**config.mk**
```make
export PLATFORM = asap7
export DESIGN_NAME = stack_frame_ctrl
export DESIGN_NICKNAME = d
export VERILOG_FILES = /design/src/rtl/stack_frame_ctrl.sv
export SDC_FILE = /design/constraint.sdc
export NUM_CORES = 1
export LEC_CHECK = 0
export BUFFER_PORTS_ARGS = -buffer_cell BUFx2_ASAP7_75t_R
export CORE_MARGIN = 1
export CORE_UTILIZATION = 45
export CORNER = BC
export DETAILED_ROUTE_END_ITERATION = 7
export MAX_ROUTING_LAYER = M5
export PLACE_DENSITY = 0.65
export RECOVER_POWER = 50
export SYNTH_ARGS = -nofsm -noshare
export SYNTH_HDL_FRONTEND = slang
export SYNTH_SLANG_ARGS = --single-unit
```
**constraint.sdc**
```tcl
# times in ps, capacitances in fF
create_clock -name i_clk -period 400 [get_ports i_clk]
set_input_delay 20 -clock i_clk [delete_from_list [all_inputs] [get_ports i_clk]]
set_output_delay 20 -clock i_clk [all_outputs]
set_load 1 [all_outputs]
```
**src/rtl/stack_frame_ctrl.sv**
```systemverilog
// stack_frame_ctrl: sequences ENTER/LEAVE/LEAVE_RESULT into operand-stack ops and keeps saved frame limits.
// Optional STACK_FRAME_PASSTHRU_EN adds a user op pass-through port used while idle.
module stack_frame_ctrl #(
  parameter int WIDTH  = 8,
  parameter int DEPTH  = 7,
  parameter int FRAMES = 8
)(
  input  logic                         i_clk,
  input  logic                         i_reset,
  input  logic                         i_cmd_valid,
  output logic                         o_cmd_ready,
  input  logic [1:0]                   i_cmd,
  input  logic [DEPTH:0]               i_cmd_args,
  output logic                         o_done,
  output logic [1:0]                   o_done_status,
  output logic [$clog2(FRAMES+1)-1:0]  o_frame_depth,
  output logic [2:0]                   o_stk_op,
  output logic [WIDTH-1:0]             o_stk_data,
  output logic [DEPTH:0]               o_stk_underflow_limit,
`ifdef STACK_FRAME_PASSTHRU_EN
  input  logic [2:0]                   i_user_op,
  input  logic [WIDTH-1:0]             i_user_data,
  output logic                         o_user_ready,
`endif
  input  logic [DEPTH:0]               i_stk_index,
  input  logic [WIDTH-1:0]             i_stk_tos,
  input  logic [2:0]                   i_stk_status
);
  localparam int FW = $clog2(FRAMES+1);
  localparam logic [FW-1:0] MAX_FRAMES = FRAMES[FW-1:0];
  localparam logic [1:0] S_IDLE = 2'd0, S_ISSUE = 2'd1, S_WAIT = 2'd2, S_SYNC = 2'd3;
  localparam logic [1:0] C_NOP = 2'd0, C_ENTER = 2'd1, C_LRES = 2'd3;
  localparam logic [1:0] ST_OK = 2'd0, ST_OVF = 2'd1, ST_UNF = 2'd2, ST_ERR = 2'd3;
  localparam logic [2:0] OP_NONE = 3'd0, OP_UF_RESET = 3'd4, OP_UF_PUSH = 3'd5;
  localparam logic [2:0] SS_OVERFLOW = 3'd3, SS_UNDERFLOW = 3'd4, SS_UNKNOWN = 3'd5;

  logic [1:0]       r_state, r_cmd, r_status;
  logic [DEPTH:0]   r_limit;
  logic [FW-1:0]    r_depth;
  logic [WIDTH-1:0] r_result;
  logic [DEPTH:0]   r_store [0:FRAMES-1];
  logic [DEPTH+1:0] w_diff;
  logic             w_enter_err, w_stk_fail;

  // new base is computed one bit wider so args > index shows up as a negative result
  assign w_diff      = {1'b0, i_stk_index} - {1'b0, i_cmd_args};
  assign w_enter_err = w_diff[DEPTH+1] || (w_diff[DEPTH:0] < r_limit);
  assign w_stk_fail  = i_stk_status == SS_OVERFLOW || i_stk_status == SS_UNDERFLOW || i_stk_status == SS_UNKNOWN;

  assign o_cmd_ready           = r_state == S_IDLE;
  assign o_done                = r_state == S_SYNC;
  assign o_done_status         = r_status;
  assign o_frame_depth         = r_depth;
  assign o_stk_underflow_limit = r_limit;

  always_ff @(posedge i_clk) begin
    if (i_reset) begin
      r_state  <= S_IDLE;
      r_cmd    <= C_NOP;
      r_status <= ST_OK;
      r_limit  <= '0;
      r_depth  <= '0;
      r_result <= '0;
    end else begin
      case (r_state)
        S_IDLE: if (i_cmd_valid) begin
          r_cmd    <= i_cmd;
          r_result <= i_stk_tos;
          r_status <= ST_OK;
          r_state  <= S_SYNC;
          if (i_cmd == C_ENTER) begin
            if (r_depth == MAX_FRAMES) r_status <= ST_OVF;
            else if (w_enter_err) r_status <= ST_ERR;
            else begin
              r_store[r_depth] <= r_limit;
              r_limit <= w_diff[DEPTH:0];
              r_depth <= r_depth + 1'b1;
              r_state <= S_ISSUE;
            end
          end else if (i_cmd != C_NOP) begin
            if (r_depth == '0) r_status <= ST_UNF;
            else if (i_cmd == C_LRES && i_stk_index <= r_limit) r_status <= ST_ERR;
            else r_state <= S_ISSUE;
          end
        end
        S_ISSUE: r_state <= r_cmd == C_ENTER ? S_SYNC : S_WAIT;
        S_WAIT: begin
          r_limit  <= r_store[r_depth - 1'b1];
          r_depth  <= r_depth - 1'b1;
          r_status <= w_stk_fail ? ST_ERR : ST_OK;
          r_state  <= S_SYNC;
        end
        default: r_state <= S_IDLE;
      endcase
    end
  end

  always_comb begin
    o_stk_op   = OP_NONE;
    o_stk_data = '0;
    if (r_state == S_ISSUE && r_cmd != C_ENTER) begin
      o_stk_op   = r_cmd == C_LRES ? OP_UF_PUSH : OP_UF_RESET;
      o_stk_data = r_cmd == C_LRES ? r_result : '0;
    end
`ifdef STACK_FRAME_PASSTHRU_EN
    o_user_ready = r_state == S_IDLE && !i_cmd_valid;
    if (o_user_ready) begin
      o_stk_op   = i_user_op;
      o_stk_data = i_user_data;
    end
`endif
  end
endmodule
```
==> flow_summary.ini, run 1 <==
[detailed_routing]
routed_wl_um = 1860
antenna_left = 0
drcViolationCount = 0
dr.pass1.iters = 4
avgRoutedWirePerCell_um = 2.31
drt_iter0_drc = 208
viasPerCell = 7.72
vias = 6230

[layout]
mostFrequentLayoutCells = INVx1, DFFHQNx1, BUFx2, OA211x2, NAND2x1
final_nets = 738
drive_above_1_share_pct = 36.2
synthToLayoutAreaGrowth_pct = 7.31
n_antenna_cell = 0
n_fill_cell = 928
final_common_cell = INVx1
final_util_pct = 49.4

[grt]
grt_usage_pct = 12.1
grt_max_degree = 72
grt_pass1_wl_um = 2880
grt_pass1_vias = 5709
overflow = 0

[place]
post-dp-hpwl_um = 1280
routabilityCongestion = 0.607
numPortBuffers = 57
pre_cts_ws_ps = 51.2

[power]
vdd.ir_drop.worst_v = 0.00445
power.total_mw = 1.55
pwr_density_cell_nw_per_um2 = 17700
power_leakage_nw = 55.8

[synthesis]
seq_area_frac_synth_pct = 32.1
synth_cell_types = 43
netlist_instances = 667
async_reset_ff_share_pct = 0
ys_ff_latch = 90
yosys-top-cells-area = DFFHQNx1, OA211x2, OR4x1
synth_area_um2 = 81.6
syn_area_per_cell_um2 = 0.122
ys.warnings.count = 1
synthFlopType = DFFHQNx1
synth_nets = 700
synth_top_area_share_pct = 32.1
synth_area_leader_cell = DFFHQNx1

[sta]
setup_violations = 0
tightest_slew_ps = 268
fin_crit_sh_pct = 88.2
skew_ps = 4.31
fin_setup_tns_ps = 0
slew_viol_final = 0
timing_hold_violations_final = 0
period_minus_slack_ps = 353
max_freq_ghz = 2.83
rsz0062_at_grt = false
setup_slack_ps = 47.2
whs_ps = 7.63
relSlewSlack_pct = 16.3

[critical_path]
worstPathRequired_ps = 448
cp.arrival_ps = 401
slowest_delay_ps = 63
path_max_fanout = 45
reg2reg_from = o_stk_underflow_limit[3]
path_buf_inv = 2
start_kind = flip-flop
cp-startpoint = o_stk_underflow_limit[3]
path_cells = INVx1 -> NOR2x1 -> AO221x1 -> OA221x2 -> OR3x1 -> AOI22x1 -> BUFx2 -> NOR3x1 -> OA21x2
worstSetupPathType = reg2reg
cp_slowest_cell = BUFx2
critPathTopFamily = buffers and inverters
cp-end-kind = flip-flop

[clocking]
cts_buffer_depth = 2
insertion_delay_ps = 50
cts_num_sinks = 90
cts_setup_buffers = 0
cts_buffers = 9
cts_tree = done
post_cts_resized = 0
clkSlewWorstSetupHoldPaths_ps = 20
holdBufCountCts = 17
root_buffer = BUFx4
h-tree-depth = 3

[hold_path]
hp-class = in2reg
hold_start = i_cmd[0]

[floorplan]
core_um2 = 177
io_pins = 59
die_w_um = 15.5
fp.dieH_um = 15.5
initial_core_util_pct = 46.1
row_count = 49
dieArea_um2 = 239

[status]
status = finished clean

[flow_run]
maxCapViolCount = 0
[report_power, final]
part	switching, mW	internal (mW)
clock	0.120	0.0695
sequential	0.0830	0.483
combinational	0.438	0.358
[worst reg2reg max path, stage by stage (launching register included)]
cell      delay (ps)
DFFHQNx1          61
INVx1             39
NOR2x1            16
AO221x1           25
OA221x2           18
OR3x1             24
AOI22x1           14
BUFx2             63
NOR3x1            64
OA21x2            29
[sequential cells by signal (all words and copies together) (netlist names)]
register               cells
o_stk_underflow_limit      8
o_done_status              2
r_store                   64
r_state                    2
r_cmd                      2
r_result                   8
o_frame_depth              4
[routing by layer]
metal | wire [µm] | vias to the layer above | global-route usage (%)
M7 | 0 | - | -
M5 | 41 | 0 | 2.10
M4 | 157 | 44 | 2.28
M3 | 893 | 351 | 18.4
M1 | - | 2430 | -
M6 | 0 | 0 | -
M2 | 769 | 3405 | 22.3
[final cells by class]
class                      instances  area (µm²)  area share [%]
tap                               98        2.86            3.26
tie                                1      0.0437          0.0499
timing repair buffer              85        6.28            7.17
inverter                          90        3.94            4.49
clock inverter                     4       0.335           0.383
clock buffer                      11        1.11            1.26
sequential                        90        26.3            30.0
multi-input combinational        428        46.8            53.4
[per-stage QoR]
step	instance area, µm²	std cells
2_1_floorplan	81.6	667
3_3_place_gp	84.9	773
3_5_place_dp	84.9	773
4_1_cts	87.6	805
5_1_grt	87.6	807
6_report	87.6	807
[worst paths after layout]
path	end	slack, ps	cells after the start
setup / recovery	r_store[4][4]	47	9
hold reg to reg	r_store[2][0]	36	1
setup reg to reg	r_store[4][4]	47	9
hold / removal	r_cmd[0]	8	3
[cell families after synthesis]
| family | synth area share (%) |
|---|---|
| simple gates | 25.9 |
| compound gates | 27.0 |
| buf+inv | 10.5 |
| flops | 32.1 |
| xor+xnor | 2.77 |
| fa+ha+maj | 1.70 |
| other cells | 0.0536 |
[synth_stat cells (2+ instances only)]
| cell type | n |
|---|---|
| AND2x2 | 17 |
| AND3x1 | 16 |
| AND4x1 | 29 |
| AND5x1 | 3 |
| AO21x1 | 12 |
| AO21x2 | 2 |
| AO221x1 | 4 |
| AO22x1 | 3 |
| AO31x2 | 2 |
| AOI211x1 | 9 |
| AOI21x1 | 32 |
| AOI221x1 | 3 |
| AOI22x1 | 4 |
| BUFx2 | 45 |
| BUFx3 | 9 |
| BUFx6f | 3 |
| DFFHQNx1 | 90 |
| INVx1 | 90 |
| MAJx2 | 9 |
| NAND2x1 | 52 |
| NOR2x1 | 18 |
| NOR3x2 | 2 |
| OA211x2 | 54 |
| OA21x2 | 45 |
| OA22x2 | 3 |
| OAI21x1 | 4 |
| OAI22x1 | 3 |
| OR2x2 | 6 |
| OR3x1 | 28 |
| OR4x1 | 46 |
| XNOR2x2 | 7 |
| XOR2x2 | 6 |
Power figures use the tool's default switching activity.
==> run 2, diff against run 1 <==
==> constraint.sdc (replaced) <==
# times in ps, capacitances in fF
create_clock -name i_clk -period 440 [get_ports i_clk]
set_input_delay 22 -clock i_clk [delete_from_list [all_inputs] [get_ports i_clk]]
set_output_delay 22 -clock i_clk [all_outputs]
set_load 1 [all_outputs]
==> flow_summary.ini, run 2 (synthesis gave the netlist of run 1 again) <==
[layout]
final_nets = 728
mostFrequentLayoutCells = INVx1, DFFHQNx1, BUFx2, OA211x2, NAND2x1
synthToLayoutAreaGrowth_pct = 6.57
n_antenna_cell = 0
final_common_cell = INVx1
final_util_pct = 49.1
largest_register_ffs = 64
max_flop_register = r_store
drive_above_1_share_pct = 35.4

[clocking]
holdBufCountCts = 11
cts_setup_buffers = 0
root_buffer = BUFx4
post_cts_resized = 0
cts_tree = done
insertion_delay_ps = 50
cts_buffers = 9
cts_buffer_depth = 2
cts_num_sinks = 90
clkSlewWorstSetupHoldPaths_ps = 21
h-tree-depth = 3

[sta]
timing_hold_violations_final = 0
tightest_slew_ps = 241
fin_setup_tns_ps = 0
slew_viol_final = 0
relSlewSlack_pct = 24.7
period_minus_slack_ps = 341
setup_violations = 0
setup_slack_ps = 99.5
max_freq_ghz = 2.94
skew_ps = 4.24
fin_crit_sh_pct = 77.4
rsz0062_at_grt = false

[power]
power.total_mw = 1.41
clock_power_share_pct = 12.8
vdd.ir_drop.worst_v = 0.00361
p_sw_uw = 582
switching_share_pct = 41.1
pwr_density_cell_nw_per_um2 = 16300
pwr-share-comb_pct = 50.7
seqPwrFrac_pct = 36.5
cell_internal_pwr_uw = 832
power_leakage_nw = 55.3

[place]
routabilityCongestion = 0.610
pre_cts_ws_ps = 59.7
post-dp-hpwl_um = 1270
numPortBuffers = 57

[detailed_routing]
avgRoutedWirePerCell_um = 2.30
route.m3.wl_um = 881
dr.pass1.iters = 4
route.layer.m2.wl_um = 770
drcViolationCount = 0
routed_wl_um = 1840
vias = 6189
drt_iter0_drc = 183
viasPerCell = 7.76
m4RoutedLength_um = 137
antenna_left = 0

[floorplan]
core_um2 = 177
dieArea_um2 = 239
row_count = 49
initial_core_util_pct = 46.1
fp.dieH_um = 15.5
io_pins = 59
die_w_um = 15.5

[flow_run]
maxCapViolCount = 0

[hold_path]
hp-class = in2reg
whs_path_depth = 3

[critical_path]
cp.arrival_ps = 389
worstSetupPathType = reg2reg
cp-end-kind = flip-flop
worstPathRequired_ps = 488
path_max_fanout = 22
start_kind = flip-flop
reg2reg_depth = 9

[grt]
grt_max_degree = 72
overflow = 0
grt_pass1_vias = 5674
grt_usage_pct = 11.9
grt_pass1_wl_um = 2860

[status]
status = finished clean
## run 2: changes by cell type in the layout (fill, tap and decap cells not counted)
cell	before	now
BUFx2	84	75
BUFx4f	1	2
INVx5	0	2
INVx3	3	1
INVx6	1	0
## run 2: path summary, 6_finish.rpt
check	from	end	slack, ps
max	o_stk_underflow_limit[3]	r_store[5][2]	99
min	i_stk_tos[2]	r_result[2]	3
max reg2reg	o_stk_underflow_limit[3]	r_store[5][2]	99
min reg2reg	r_store[2][1]	r_store[2][1]	37
## run 2: critical path, cell delays in order (launching register included)
cell	delay (ps)
DFFHQNx1	60
INVx1	39
NOR2x1	15
AO221x1	25
OA221x2	18
OR3x1	24
AOI22x1	42
BUFx2	51
NOR3x2	29
OA21x2	24
## run 2: layout make-up
type	instances	area, µm²
repair buffers	75	5.55
fillers	923	90.2
clock buffers	13	1.30
tie cells	1	0.0437
clock inverters	3	0.277
multi-input cells	428	46.8
well taps	98	2.86
flip-flops and latches	90	26.3
inverters	90	3.94
## run 2: stage by stage
step | cell area [µm²] | cells | hold WS, ps
after floorplan | 81.6 | 667 | 31.0
after global placement | 84.8 | 771 | 36.1
after detailed placement | 84.8 | 771 | 36.2
after CTS | 87.1 | 798 | 1.37
after global routing | 87.0 | 798 | 0.314
final | 87.0 | 798 | 3.08
## run 2: layer usage
layer	up-vias	track usage (%)	part of all wire, %
M1	2408	-	-
M2	3372	22.3	42
M3	370	18.0	48
M4	39	1.84	7.5
M5	0	2.47	2.5
M6	0	-	0
M7	-	-	0
## run 2: power by group through the flow
stage	clock network (mW)	registers, mW	logic (mW)
3_3_place_gp	0	0.530	0.706
6_report	0.181	0.517	0.717
2_1_floorplan	0	0.492	0.655
4_1_cts	0.183	0.516	0.716
5_1_grt	0.191	0.521	0.750
3_5_place_dp	0	0.530	0.712
